<file path="src/rtl/ws2812b_pixel_capture.sv">
// Purpose: assemble decoded WS2812B bits into 24-bit GRB pixels, track frame position and latch gap, and capture one selected pixel.
// Latency: 1 cycle from the 24th bit_valid edge to pixel_done/pixel_grb/cap_*; frame_done appears LATCH_CYCLES+1 edges after the last bit.
// Backpressure: none; a bit is accepted on every cycle bit_valid is high, back-to-back included.
//
// Ports:
//   clk, rst_n              system clock, asynchronous active-low reset
//   bit_valid, bit_value    decoded bit strobe and value from the pulse decoder
//   pixel_sel               pixel index to capture, latched at the start of each frame
//   pixel_done/_index/_grb  per-pixel pulse, its index (saturating at 255) and {G,R,B} word
//   cap_g/_r/_b, cap_valid  captured colour of the selected pixel and its update flag
//   frame_done              one-cycle pulse when the latch gap ends a frame
//   frame_partial           last ended frame finished with an incomplete pixel
//   overflow                pixel counter saturated in the current/last frame
`timescale 1ns/1ps

module ws2812b_pixel_capture #(
    parameter int CLK_HZ       = 64000000,
    parameter int LATCH_CYCLES = 3200
) (
    input  logic        clk,
    input  logic        rst_n,
    input  logic        bit_valid,
    input  logic        bit_value,
    input  logic [7:0]  pixel_sel,
    output logic        pixel_done,
    output logic [7:0]  pixel_index,
    output logic [23:0] pixel_grb,
    output logic [7:0]  cap_g,
    output logic [7:0]  cap_r,
    output logic [7:0]  cap_b,
    output logic        cap_valid,
    output logic        frame_done,
    output logic        frame_partial,
    output logic        overflow
);

    // CLK_HZ only documents the intended clock; it takes part in the parameter sanity check.
    if (CLK_HZ <= 0 || LATCH_CYCLES < 2 || LATCH_CYCLES > 65535) begin : g_param_check
        $error("ws2812b_pixel_capture: illegal CLK_HZ or LATCH_CYCLES");
    end

    localparam logic [15:0] LATCH_LIM = 16'(LATCH_CYCLES);
    localparam logic [4:0]  LAST_BIT  = 5'd23;
    localparam logic [7:0]  PIX_MAX   = 8'd255;

    typedef enum logic {
        S_IDLE = 1'b0,
        S_RECV = 1'b1
    } state_t;

    state_t      r_state;
    state_t      w_state_nxt;

    logic [23:0] r_sh;
    logic [4:0]  r_bit_cnt;
    logic [7:0]  r_pix_cnt;
    logic [7:0]  r_sel;
    logic [15:0] r_idle_cnt;

    logic        r_pixel_done;
    logic [7:0]  r_pixel_index;
    logic [23:0] r_pixel_grb;
    logic [7:0]  r_cap_g;
    logic [7:0]  r_cap_r;
    logic [7:0]  r_cap_b;
    logic        r_cap_valid;
    logic        r_frame_done;
    logic        r_frame_partial;
    logic        r_overflow;

    logic        w_start;
    logic        w_timeout;
    logic        w_last_bit;
    logic [23:0] w_word;

    // ---------------------------------------------------------------
    // FSM: state register
    // ---------------------------------------------------------------
    always_ff @(posedge clk or negedge rst_n) begin
        if (!rst_n) begin
            r_state <= S_IDLE;
        end else begin
            r_state <= w_state_nxt;
        end
    end

    // ---------------------------------------------------------------
    // FSM: next-state logic
    // ---------------------------------------------------------------
    always_comb begin
        w_state_nxt = r_state;
        case (r_state)
            S_IDLE:  if (bit_valid) w_state_nxt = S_RECV;
            S_RECV:  if (w_timeout) w_state_nxt = S_IDLE;
            default: w_state_nxt = S_IDLE;
        endcase
    end

    // ---------------------------------------------------------------
    // FSM: output decode. A bit arriving on the timeout edge keeps the
    // frame alive, so the timeout is qualified by the absence of a bit.
    // ---------------------------------------------------------------
    always_comb begin
        w_start   = 1'b0;
        w_timeout = 1'b0;
        case (r_state)
            S_IDLE:  w_start   = bit_valid;
            S_RECV:  w_timeout = !bit_valid && (r_idle_cnt == LATCH_LIM);
            default: begin
                w_start   = 1'b0;
                w_timeout = 1'b0;
            end
        endcase
    end

    assign w_last_bit = bit_valid && (r_bit_cnt == LAST_BIT);
    assign w_word     = {r_sh[22:0], bit_value};

    // ---------------------------------------------------------------
    // Idle counter: free-running in both states, saturating at the
    // latch length so it never wraps back into a false gap.
    // ---------------------------------------------------------------
    always_ff @(posedge clk or negedge rst_n) begin
        if (!rst_n) begin
            r_idle_cnt <= 16'd0;
        end else if (bit_valid) begin
            r_idle_cnt <= 16'd0;
        end else if (r_idle_cnt != LATCH_LIM) begin
            r_idle_cnt <= r_idle_cnt + 16'd1;
        end
    end

    // ---------------------------------------------------------------
    // Bit assembly, pixel counting and capture
    // ---------------------------------------------------------------
    always_ff @(posedge clk or negedge rst_n) begin
        if (!rst_n) begin
            r_sh            <= 24'd0;
            r_bit_cnt       <= 5'd0;
            r_pix_cnt       <= 8'd0;
            r_sel           <= 8'd0;
            r_pixel_done    <= 1'b0;
            r_pixel_index   <= 8'd0;
            r_pixel_grb     <= 24'd0;
            r_cap_g         <= 8'd0;
            r_cap_r         <= 8'd0;
            r_cap_b         <= 8'd0;
            r_cap_valid     <= 1'b0;
            r_frame_done    <= 1'b0;
            r_frame_partial <= 1'b0;
            r_overflow      <= 1'b0;
        end else begin
            r_pixel_done <= 1'b0;
            r_frame_done <= 1'b0;

            if (w_timeout) begin
                // End of frame: any trailing partial pixel is dropped.
                r_frame_done    <= 1'b1;
                r_frame_partial <= (r_bit_cnt != 5'd0);
                r_bit_cnt       <= 5'd0;
                r_pix_cnt       <= 8'd0;
                r_sh            <= 24'd0;
            end else if (bit_valid) begin
                if (w_start) begin
                    // Selection is frozen for the whole frame.
                    r_sel       <= pixel_sel;
                    r_cap_valid <= 1'b0;
                    r_overflow  <= 1'b0;
                end

                r_sh <= w_word;

                if (w_last_bit) begin
                    r_bit_cnt     <= 5'd0;
                    r_pixel_grb   <= w_word;
                    r_pixel_index <= r_pix_cnt;
                    r_pixel_done  <= 1'b1;

                    // Once saturated, index 255 no longer names a unique pixel.
                    if ((r_pix_cnt == r_sel) && !r_overflow) begin
                        r_cap_g     <= w_word[23:16];
                        r_cap_r     <= w_word[15:8];
                        r_cap_b     <= w_word[7:0];
                        r_cap_valid <= 1'b1;
                    end

                    if (r_pix_cnt == PIX_MAX) begin
                        r_overflow <= 1'b1;
                    end else begin
                        r_pix_cnt <= r_pix_cnt + 8'd1;
                    end
                end else begin
                    r_bit_cnt <= r_bit_cnt + 5'd1;
                end
            end
        end
    end

    assign pixel_done    = r_pixel_done;
    assign pixel_index   = r_pixel_index;
    assign pixel_grb     = r_pixel_grb;
    assign cap_g         = r_cap_g;
    assign cap_r         = r_cap_r;
    assign cap_b         = r_cap_b;
    assign cap_valid     = r_cap_valid;
    assign frame_done    = r_frame_done;
    assign frame_partial = r_frame_partial;
    assign overflow      = r_overflow;

endmodule
</file>
<file path="config.mk">
export PLATFORM = ihp-sg13g2
export DESIGN_NAME = ws2812b_pixel_capture
export DESIGN_NICKNAME = d
export VERILOG_FILES = /design/src/rtl/ws2812b_pixel_capture.sv
export SDC_FILE = /design/constraint.sdc
export NUM_CORES = 1
export LEC_CHECK = 0
export ABC_AREA = 1
export BUFFER_PORTS_ARGS = -buffer_cell sg13g2_buf_2
export CORE_MARGIN = 20
export CORE_UTILIZATION = 58
export CTS_BUF_LIST = sg13g2_buf_4 sg13g2_buf_8
export CTS_CLUSTER_DIAMETER = 30
export DETAILED_ROUTE_END_ITERATION = 10
export GPL_TIMING_DRIVEN = 0
export PLACE_DENSITY = 0.88
export SLEW_MARGIN = 5
export SYNTH_ARGS = -nofsm -noshare
export SYNTH_HDL_FRONTEND = slang
export SYNTH_SLANG_ARGS = --single-unit
</file>
<file path="constraint.sdc">
create_clock -name clk -period 1.6 [get_ports clk]
set_input_delay 0.32 -clock clk [delete_from_list [all_inputs] [get_ports clk]]
set_output_delay 0.32 -clock clk [all_outputs]
set_load 0.1 [all_outputs]
</file>
After elaboration in Yosys (flattened, before gate mapping)
Index checks and enable logic that the tools add are counted.

word-level totals
  bits in latches = 0
  flip-flop bits (word level) = 122
  memories kept = 0
  memory bits (read-only) = 0
  bits in writable memories = 0

cells by class
  bitwise operators = 2
  $add $sub $neg = 3
  divide/modulo/power cells = 0
  muxes and demuxes = 26
  reduce and logical (&&, ||, !) cells = 14
  shift-type cells = 0
  magnitude comparators = 0
  multipliers = 0
  equality and inequality tests = 6

operators by type and width
  kind                                                     number
  two-way mux 23 bit                                       2
  two-way mux 16 bit                                       2
  two-way mux 8 bit                                        4
  adder 16 x 1 -> 16 bit, second input constant            1
  equality test 16 x 12 -> 1 bit, second input constant    1
  inequality test 16 x 12 -> 1 bit, second input constant  1
  two-way mux 5 bit                                        3
  two-way mux 1 bit                                        14
  AND reduction 3 bit                                      3
  adder 8 x 1 -> 8 bit, second input constant              1
  equality test 8 bit                                      1
  equality test 8 bit, second input constant               1
  nonzero test 2 bit                                       3
  adder 5 x 1 -> 5 bit, second input constant              1
  equality test 5 bit, second input constant               1
  nonzero test 5 bit                                       1
  AND reduction 4 bit                                      1
  logical AND 1 bit                                        3
  zero test 1 bit                                          2
  inequality test 2 bit, second input constant             1
  inverter 1 bit                                           2
  case mux 1 bit (2 select lines)                          1
  AND reduction 2 bit                                      1

Longest topological paths before layout
Gate-level depths: netlist (run 1).

  word-level depth = 5
  mapped depth = 10
  mapped depth without buffers = 10

Worst setup path before layout (run 1)
OpenSTA, ideal clock, no wires.

  path type = input-to-reg
  start = input port bit_valid
  end = register r_sh[10]
  path buffers = 2
  setup slack = 375 ps
  data arrival time = 1,103 ps
  stages on the path = 8
  path through = inv_2 -> nand3_1 -> nor3_1 -> nand3_1 -> buf_1 -> nand2_1 -> buf_2 -> o21ai_1

between the ends
  word-level cells in the longest chain between the ends = 4

RTL lines
  item                                                             line  RTL
  from (decl)                                                      22    input logic bit_valid,
  zero test 1 bit                                                  108   S_RECV: w_timeout = !bit_valid && (r_idle_cnt == LATCH_LIM);
  logical AND 1 bit                                                108
  two-way mux 1 bit                                                106   case (r_state)
  two-way mux 23 bit / nonzero test 2 bit (equally long branches)  --
  to (signal assigned)                                             171   r_sh <= w_word;
  to (decl)                                                        54    logic [23:0] r_sh;

Several ways; a longest one is shown, not always the timed one.
A chain may end at the register's enable or synchronous reset.

Worst setup path in the final report (run 1)
  start = register r_bit_cnt[4]
  end = register r_cap_r[4], in the netlist cap_r[4]

between the ends
  word-level cells in the longest chain between the ends = 3

RTL lines
  item                                  line  RTL
  from (decl)                           55    logic [4:0] r_bit_cnt;
  from (signal assigned)                193   r_bit_cnt <= r_bit_cnt + 5'd1;
  equality test 5 bit                   116   assign w_last_bit = bit_valid && (r_bit_cnt == LAST_BIT);
  logical AND 1 bit                     116
  AND reduction 4 bit (no source line)  --
  to (signal assigned)                  182   r_cap_r <= w_word[15:8];
  to (decl)                             64    logic [7:0] r_cap_r;

No other way between the ends.

==> run summary, run 1 <==
The flow ran to the end, but the final reports show violations. The final reports fail on fanout limit. For this floorplan the total number of well-tap instances is 0.

For the count of pins over their slew limit, the log shows 0. STA classifies the critical path endpoint as a flop. The smallest setup slack after layout was 0.0682 ns. The run gives 32.5 mV as the maximum vdd ir drop.

The uppermost signal routing layer after detailed routing was Metal5. The later pin in the worst-skew pair is clocked with a latency of 0.43 ns. Cell type with the highest aggregate area in the netlist: dfrbpq_1. The logs give 0 for the number of max-cap violations and 73 for the number of top-level pins. In the final design database the tool counted 687 nets. In this run, distinct cell masters in the synthesized netlist total 26. Number of antenna violations at the first check in global routing: 0.

Entering global routing, the biggest net connects 17 pins. The via count normalized by instance count works out to 6.33. After synthesis, the most frequently instantiated cells are 122 x dfrbpq_1, 103 x nand2_1, 87 x o21ai_1. The maximum level of the CTS H-tree was 5. The max-fanout violation count is 1.

Summed over all layers, the routed wires come to 18800 um. The peak fanout along the critical path is 8. Dividing the detail-routed wire length by the instance count gives 27.6 um. The run gives 53.7% as the relative contribution of sequential cells to total power. STA classifies the critical path startpoint as a flop. The synthesized area per cell was 18.1 um2; the worst path arrival time was 1.80 ns.

The repair_antennas step left the layout with diodes totalling 0. The detailed-router iteration count before antenna repair came out at 5. The wire length on Metal4 is 1100 um.

Across every metal layer, demand over resource in global routing totals 9.24%. In the post-synthesis netlist, the cell with the most instances is dfrbpq_1. The routed design could run at a clock period as short as 1.53 ns. The die covers 27500 um2. The internal portion of the total power is 0.00679 W. The share of cells above drive strength 1 came out at 21.6%.

During placement, the flow inserted port buffers numbering 72. The global-route wire length before repair was 29500 um; the synthesized instance count was 508. The number of endpoints failing setup at the final stage was 0.

The share of total power dissipated in combinational logic is 21.3%. The number of nets still failing antenna checks after routing is 0. After global routing the overflow that remains totals 0. After synthesis, flip-flops and latches occupy 64.9% of the total area. Summed over all nets, the switching power comes to 0.00270 W. No sink is reached through more buffers than the 3 on the longest clock path.

By area the synthesized netlist is led by dfrbpq_1 65%, o21ai_1 8.6%, nand2_1 8.1%. For the pin with the worst max-slew slack, the measured transition is 0.290 ns. The cell area power density is 855 nW/um2, and the required time reported for the critical path endpoint is 1.87 ns. When the netlist entered floorplanning its net count stood at 520.

The floorplan has 32 rows. The core region is 15200 um2. The mapped cell area is 9200 um2, and the clock net sink count is 122. The HPWL after detailed placement is 13800 um, and the maximum operating frequency is 653 MHz.

The tools report the via count of the first global-routing pass as 4293. In this run the worst hold path is classified as primary input to flop. After detailed routing, the Metal3 layer carries 7720 um of wire. Net switching is 28.5% of the power. The initial standard-cell utilization of the core was 60.5%; the post-route clock period utilization was 95.7%. The congestion estimate from routability-driven global placement came to 0.516.

TritonCTS built the clock tree. From synthesis to final layout, the design area changed by 20.6%. The die outline height came out at 166 um.

The clock group share of total power came out at 25.0%. Across all layers, the routed design uses 4298 vias. At the end of the flow the core is filled with cells to 73.0%. TritonCTS created 49 clock buffers. Setup repair after global routing left no endpoint under its margin. In this run the tightest slew margin relative to its limit is 88.4%. The number of violations reported at the end of detailed-routing iteration 0 is 307, and the number of remaining DRC errors is 0.

The most used flip-flop cell after synthesis is dfrbpq_1. Count of state elements after synthesis: 122. Number of synthesis warnings: 1. Clock transition at the registers of the reported paths: 0.03 ns.

The die is 166 um wide. For the hold violation count in the final report, the log shows 0. Setup clock skew after layout: 0.00796 ns.

The portion of synthesized cell area occupied by the leading cell type works out to 64.9%. The clock root buffer master was buf_4. Before CTS, the worst setup slack after placement is -0.454 ns. The worst setup path is of the flop to flop kind. The Metal2 wire length came out at 9910 um. For this design the static power due to leakage is 339 nW.
flip-flops by register name, indices dropped and copies added, names as in the netlist:
| name | count |
|---|---|
| pixel_done | 1 |
| r_idle_cnt | 16 |
| pixel_index | 8 |
| cap_b | 8 |
| r_state | 1 |
| cap_g | 8 |
| frame_done | 1 |
| cap_r | 8 |
| r_pix_cnt | 8 |
| r_sh | 23 |
| overflow | 1 |
| r_sel | 8 |
| r_bit_cnt | 5 |
| cap_valid | 1 |
| frame_partial | 1 |
| pixel_grb | 24 |
logic make-up after synthesis:
group           Yosys count  synth area share, %
mux                       9                 1.77
buf+inv                  77                 5.11
compound gates           98                 9.66
xor+xnor                  8                 1.26
simple gates            194                 17.3
flops                   122                 64.9
per-layer routing:
layer   vias to the layer above  GRT usage (%)
Metal5                        -              0
Metal1                     2099              -
Metal4                        4          0.406
Metal3                      191           13.6
Metal2                     2004           24.2
critical path, stage by stage (launching register included):
cell and delay, ns:
dfrbpq_1 0.20, inv_1 0.08, nor3_1 0.14, nand2_2 0.11
nor4_2 0.18, nand2_2 0.09, buf_1 0.11, buf_1 0.13
buf_1 0.19, o21ai_1 0.16
power groups by stage:
| stage | Clock [W] | Sequential, W | Combinational, W |
|---|---|---|---|
| floorplan | 0 | 0.00613 | 0.000479 |
| global placement | 0 | 0.00512 | 0.00191 |
| finish | 0.00237 | 0.00510 | 0.00203 |
| global route | 0.00253 | 0.00513 | 0.00214 |
| detailed placement | 0 | 0.00513 | 0.00199 |
| CTS | 0.00238 | 0.00510 | 0.00202 |
path summary, 6_finish.rpt:
check	end	start	slack (ns)	cells past startpoint
setup / recovery	cap_r[4]	r_bit_cnt[4]	0.07	9
setup reg to reg	cap_r[4]	r_bit_cnt[4]	0.07	9
hold / removal	r_sel[5]	pixel_sel[5]	0.09	2
hold reg to reg	cap_g[4]	cap_g[4]	0.29	2
min in group asynchronous	pixel_grb[5]	rst_n	0.41	3
max in group asynchronous	r_idle_cnt[14]	rst_n	0.63	5
through the flow:
step	area (um2)	TNS, ns	total power [W]	std cells	hold slack [ns]
2_1_floorplan	9200	0	0.00661	508	0.268
3_3_place_gp	9860	-41.55	0.00703	580	0.275
3_5_place_dp	10200	-14.57	0.00713	623	0.280
4_1_cts	11100	0	0.00950	678	0.0668
5_1_grt	11100	0	0.00980	679	0.0566
6_report	11100	0	0.00949	679	0.0862
cell usage in the layout (no fill, tap or decap), drive strengths merged:
cell type	count
or2	1
nor3	22
xnor2	5
nor4	4
o21ai	87
nor2b	2
nand2	106
nand2b	7
dfrbpq	122
buf	185
nand3	10
nand4	6
a21oi	11
xor2	3
nand3b	3
mux2	9
and2	1
inv	63
nor2	32
area by class of cell:
cell class,instances,area [um2]
repair buffers,116,982
plain buffers,20,160
inverters,57,312
clock inverters,6,32.7
fillers,613,4110
flip-flops and latches,122,5980
multi-input cells,309,2780
clock buffers,49,856
what timing repair did:
item,CTS,global route
hold buffers,0,0
pin swaps,0,1
setup buffers,0,1
setup endpoints to repair,18,34
gates resized for setup,6,4
(Power assumes the default switching activity.)
==> run 2, diff against run 1 <==
Settings changed: CORE_UTILIZATION 58 to 50, PLACE_DENSITY 0.88 to 0.78.
==> run summary, run 2 (same netlist as run 1, synthesis figures left out) <==
In the layout the commonest cells are 122 x dfrbpq_1, 100 x nand2_1, 87 x o21ai_1. The mean routed wirelength per cell was 27.1 um; the post-route core utilization was 62.2%. Setup violations remaining at the end of the flow were counted as 0. Data arrives at the worst endpoint at 1.80 ns. Setup repair after global routing left no endpoint under its margin. The run gives 4252 as the via count of the first global-routing pass. The number of remaining DRC errors is 0, and the clock tree buffer depth is 3.

The number of nets still failing antenna checks after routing is 0. For the maximum operating frequency, the log shows 664 MHz. The critical path starts at r_bit_cnt[0]. The congestion estimate from routability-driven global placement came to 0.492. TritonCTS built the clock tree. For this run, the post-layout net count is 690. In this run the clock root is driven by a buf_4. For the clock net sink count, the log shows 122. The post-route clock period utilization was 94.1%; the number of max-cap violations was 0. The flow ran to the end, but the final reports show violations. The floorplan step defined a die boundary enclosing 30900 um2. After global routing the overflow that remains totals 0.

Normalized max-slew margin: 88.4%. The post-layout minimum cycle time is 1.51 ns. Detailed placement ended at an HPWL of 13500 um.

The run gives 5 as the maximum level of the CTS H-tree. The worst-skew pair later-pin latency was 0.43 ns. The peak fanout along the critical path is 8, and the number of well-tap cells placed is 0. The startpoint identified for the worst hold timing path is pixel_sel[3]. The type of the tightest min-delay check was primary input to flop.

The worst register-to-register path begins at r_bit_cnt[0]. After the first detailed-routing iteration, the DRC count stood at 270. Clock-pin slew was measured on the worst setup and hold paths at 0.04 ns. The setup clock skew after layout is 0.0127 ns, and the total wire length after detailed routing is 18500 um.

Entering global routing, the biggest net connects 17 pins. The first global-routing pass estimated 28700 um of wire. For this design, the CTS-stage hold fixing added 0 buffers.

The detailed-router iteration count before antenna repair was 4. STA classifies the critical path endpoint as a flop. The total number of placement rows is 35. The checks that failed: fanout limit. The run gives 17900 um2 as the core region area. The overall fraction of global-route tracks in use is 8.11%, and the hold violation count in the final report is 0. The via count normalized by instance count is 6.09, and the number of antenna violations at the first check in global routing is 0. During I/O placement, the number of pins put on the boundary was 73.

The die outline height works out to 176 um. The layout overhead on the synthesized area came out at 21.1%. Cells with a size suffix above 1 make up 22.0% of the layout.

For this design the static power due to leakage is 492 nW. Input and output buffers added on the ports amount to 72. The count of pins over their slew limit was 0. The logs give 49 for the TritonCTS buffer count and 1.90 ns for the required time reported for the critical path endpoint. STA classifies the critical path startpoint as a flop. The critical path class was flop to flop. For the initial standard-cell utilization of the core, the log shows 51.4%. Setup total negative slack on the finished layout was measured at 0 ns.

The die is 176 um wide. The register with the most flip-flops in the layout has 24 of them. The antenna cell count was 0; the via count was 4150. Across the VDD grid, the largest voltage drop is 13.6 mV.

The library cell used most frequently in the layout, excluding fill and tap cells, is dfrbpq_1. Max-fanout violation count: 1. At the pin with the least slew margin, the transition time is 0.292 ns.

In this run the power density over the cells is 853 nW/um2.
==> run 2: per-stage QoR <==
step / setup slack (ns) / hold slack [ns] / instances / instance area, um2 / power, W
finish: 0.0937 / 0.0899 / 682 / 11100 / 0.00951
global route: 0.00783 / 0.0621 / 682 / 11100 / 0.00982
CTS: 0.0342 / 0.0756 / 677 / 11100 / 0.00949
detailed placement: -0.449 / 0.280 / 622 / 10200 / 0.00711
global placement: -0.395 / 0.276 / 580 / 9860 / 0.00704
floorplan: 0.375 / 0.268 / 508 / 9200 / 0.00661
==> run 2: what timing repair did <==
item | CTS | global route
pin swaps | 0 | 4
gates cloned | 0 | 0
endpoints found under the setup margin | 24 | 32
setup buffers | 0 | 5
gates resized for setup | 6 | 10
==> run 2: worst paths after layout <==
check | to | slack [ns] | cells past startpoint
worst max-delay path | cap_g[1] | 0.09 | 12
worst min-delay path | r_sel[3] | 0.09 | 2
worst max register to register | cap_g[1] | 0.09 | 12
worst min register to register | r_sh[4] | 0.28 | 2
max in group asynchronous | cap_r[6] | 0.50 | 5
min in group asynchronous | r_state | 0.27 | 2
==> run 2: worst max-delay path, stage by stage (launching register included) <==
cell      delay (ns)
dfrbpq_1        0.24
nand2_2         0.09
nor2_2          0.10
nand2_2         0.10
nor4_2          0.18
nand2_2         0.12
buf_1           0.09
buf_1           0.07
buf_1           0.06
buf_1           0.09
buf_2           0.13
nand2_1         0.05
o21ai_1         0.06
==> run 2: area by class of cell <==
class / count / area, um2
fill: 893 / 6760
sequential: 122 / 5980
multi-input combinational: 309 / 2780
timing repair buffer: 119 / 1020
clock buffer: 49 / 856
inverter: 57 / 314
buffer: 20 / 160
clock inverter: 6 / 32.7
==> run 2: per-layer routing <==
metal / vias up / track usage (%) / wire, um / part of all wire, %
Metal5: - / 0 / 0 / 0
Metal2: 1963 / 21.1 / 10200 / 55
Metal3: 89 / 12.3 / 7850 / 43
Metal1: 2098 / - / - / -
Metal4: 0 / 0.132 / 447 / 2.4
==> run 2: report_power, final <==
group / total (W) / switching, W / internal (W)
Sequential: 0.00510 / 0.000232 / 0.00487
Clock: 0.00241 / 0.000918 / 0.00149
Combinational: 0.00200 / 0.00157 / 0.000431
==> run 3, diff against run 2 <==
Settings changed: CAP_MARGIN from default to 10, CORE_ASPECT_RATIO from default to 1.75, SLEW_MARGIN 5 to 20.
==> run summary, run 3 (same netlist as run 1, synthesis figures left out) <==
Dividing the detail-routed via count by the number of cells gives 6.23. The later pin in the worst-skew pair is clocked with a latency of 0.30 ns. In this run the worst path has a maximum fanout of 8. The most common cell type on the critical path is buf_2. Clock-pin slew was measured on the worst setup and hold paths at 0.02 ns.

In this run, post-CTS hold repair placed 0 buffers. Leaving out fill and tap cells, the most frequent cell in the layout is dfrbpq_1. The layout overhead on the synthesized area is 23.9%.

Dividing the detail-routed wire length by the instance count gives 27.3 um. The via count of the first global-routing pass came out at 4122. The flow ran to the end, but the final reports show violations. The post-layout minimum cycle time works out to 1.47 ns.

For this configuration, the core starts out at a cell density of 51.8%. The largest individual stage delay along the critical path comes from the cell dfrbpq_1. VDD sags by at most 7.30 mV.

Delay of the slowest cell on the worst path: 0.21 ns. Measured along the x axis, the die boundary spans 143 um. The count of input and output buffers is 72, and the worst path arrival time is 1.63 ns.

The die outline height was 219 um; the overall fraction of global-route tracks in use was 8.33%. The post-route clock period utilization came out at 92.0%. Routability-driven placement finished with a final weighted congestion of 0.500.

For the number of antenna violations at the first check in global routing, the log shows 0. For the max-fanout violation count, the log shows 1. Across all setup checks in the final design, the least slack found is 0.128 ns. For the TritonCTS buffer count, the log shows 49.

The top cell types in the final layout, fill and taps aside, are 122 x dfrbpq_1, 101 x nand2_1, 87 x o21ai_1. Detailed placement finished with a half-perimeter wire length of 14000 um. The final reports fail on fanout limit.

In this run the count of I/O pins placed on the die edge is 73. After filler insertion, the fill cell instance count of the layout stands at 831. The repair_antennas step left the layout with diodes totalling 0. TritonCTS built the clock tree. The run gives 0 as the number of remaining DRC errors. Type of the tightest min-delay check: primary input to flop. Entering global routing, the biggest net connects 17 pins.

The critical path is of the flop to flop type. The detailed-router iteration count before antenna repair is 4, and the clock tree buffer depth is 3. The total die area was 31300 um2.

After the first detailed-routing iteration, the DRC count stood at 235. The total wire length after detailed routing was 18500 um. The logs give 0 for the number of nets still failing antenna checks after routing and 5 for the maximum level of the CTS H-tree. For this design the ratio of total power to cell area is 907 nW/um2.

Before CTS, the worst setup slack after placement is -0.477 ns. After floorplanning, the core was sized to cover 17800 um2. The number of well-tap cells placed is 0, and the total number of placement rows is 46. The clock net sink count is 122.

The area of the multi-input gates was 2790 um2; the share of cells above drive strength 1 was 22.1%. The signal on the critical path passes through inv_2, nand2_1, nand4_1, nor4_2, nand2_2, buf_2, buf_2, buf_4, buf_2, o21ai_1. For this run, the share of the core covered by cells in the final layout is 64.2%. The number of max-cap violations is 0. At the end of the flow, the number of nets in the layout was 686.

Adding up every negative setup slack in the final design gives 0 ns. The logs give 485 nW for the cell leakage power and 90.2% for the normalized max-slew margin. The maximum operating frequency was 679 MHz; the required time reported for the critical path endpoint was 1.76 ns.

The placed instances occupy a cell area of 10200 um2. Count of pins over their slew limit: 0. On the final layout, the worst clock skew is 0.00894 ns. Setup violations remaining at the end of the flow were counted as 0. Hold violation count in the final report: 0. With fillers left out, the area of the finished cells amounts to 11400 um2. The overflow left after global routing was 0; the slew at the pin closest to its max-slew limit was 0.246 ns. STA classifies the critical path endpoint as a flop.

Across the whole layout, storage elements account for 5980 um2. The via count was 4221. The clock root buffer master was buf_8.

The number of flip-flops under the largest register name came out at 24. The worst setup path is launched from a flop. Global-route wire length before repair: 28600 um.
## run 3: power by group
part / internal (W) / switching, W / total, W
Combinational: 0.000429 / 0.00157 / 0.00200
Sequential: 0.00488 / 0.000222 / 0.00510
Clock: 0.00224 / 0.000999 / 0.00324
## run 3: path summary, 6_finish.rpt
| kind | slack (ns) | from | cells past startpoint | end |
|---|---|---|---|---|
| setup / recovery | 0.13 | r_pix_cnt[5] | 10 | cap_g[5] |
| hold / removal | 0.21 | bit_value | 3 | r_sh[0] |
| setup reg to reg | 0.13 | r_pix_cnt[5] | 10 | cap_g[5] |
| hold reg to reg | 0.28 | pixel_grb[5] | 2 | pixel_grb[5] |
| max in group asynchronous | 0.43 | rst_n | 5 | r_sh[20] |
| min in group asynchronous | 0.51 | rst_n | 3 | r_pix_cnt[7] |
## run 3: critical path: cells and delay by family (launching register included)
| family | cells | cell delay [ns] |
|---|---|---|
| buf+inv | 5 | 0.55 |
| simple gates | 4 | 0.46 |
| flops | 1 | 0.21 |
| compound gates | 1 | 0.12 |
## run 3: metrics by stage
stage	cells	hold slack, ns	total power (W)
2_1_floorplan	508	0.268	0.00661
3_3_place_gp	580	0.275	0.00704
3_5_place_dp	621	0.281	0.00711
4_1_cts	676	0.198	0.0104
5_1_grt	678	0.189	0.0107
6_report	678	0.206	0.0103
## run 3: cell type report
| class | count | area share, % |
|---|---|---|
| plain buffers | 20 | 1.40 |
| clock buffers | 49 | 10.1 |
| clock inverters | 6 | 0.286 |
| inverters | 57 | 2.75 |
| multi-input cells | 309 | 24.5 |
| flip-flops and latches | 122 | 52.4 |
| repair buffers | 115 | 8.56 |
## run 3: timing repair
| item | in CTS | in global routing |
|---|---|---|
| setup buffers | 0 | 2 |
| hold endpoints to repair | 0 | 0 |
| pin swaps | 0 | 2 |
| endpoints found under the setup margin | 25 | 24 |
| gates resized for setup | 7 | 6 |
## run 3: routing by layer
| metal | part of all wire [%] | wire [um] | vias up | track usage, % |
|---|---|---|---|---|
| Metal2 | 58 | 10700 | 1963 | 24.3 |
| Metal5 | 0 | 0 | - | 0 |
| Metal4 | 5.1 | 942 | 0 | 0 |
| Metal1 | - | - | 2108 | - |
| Metal3 | 37 | 6860 | 150 | 10.5 |
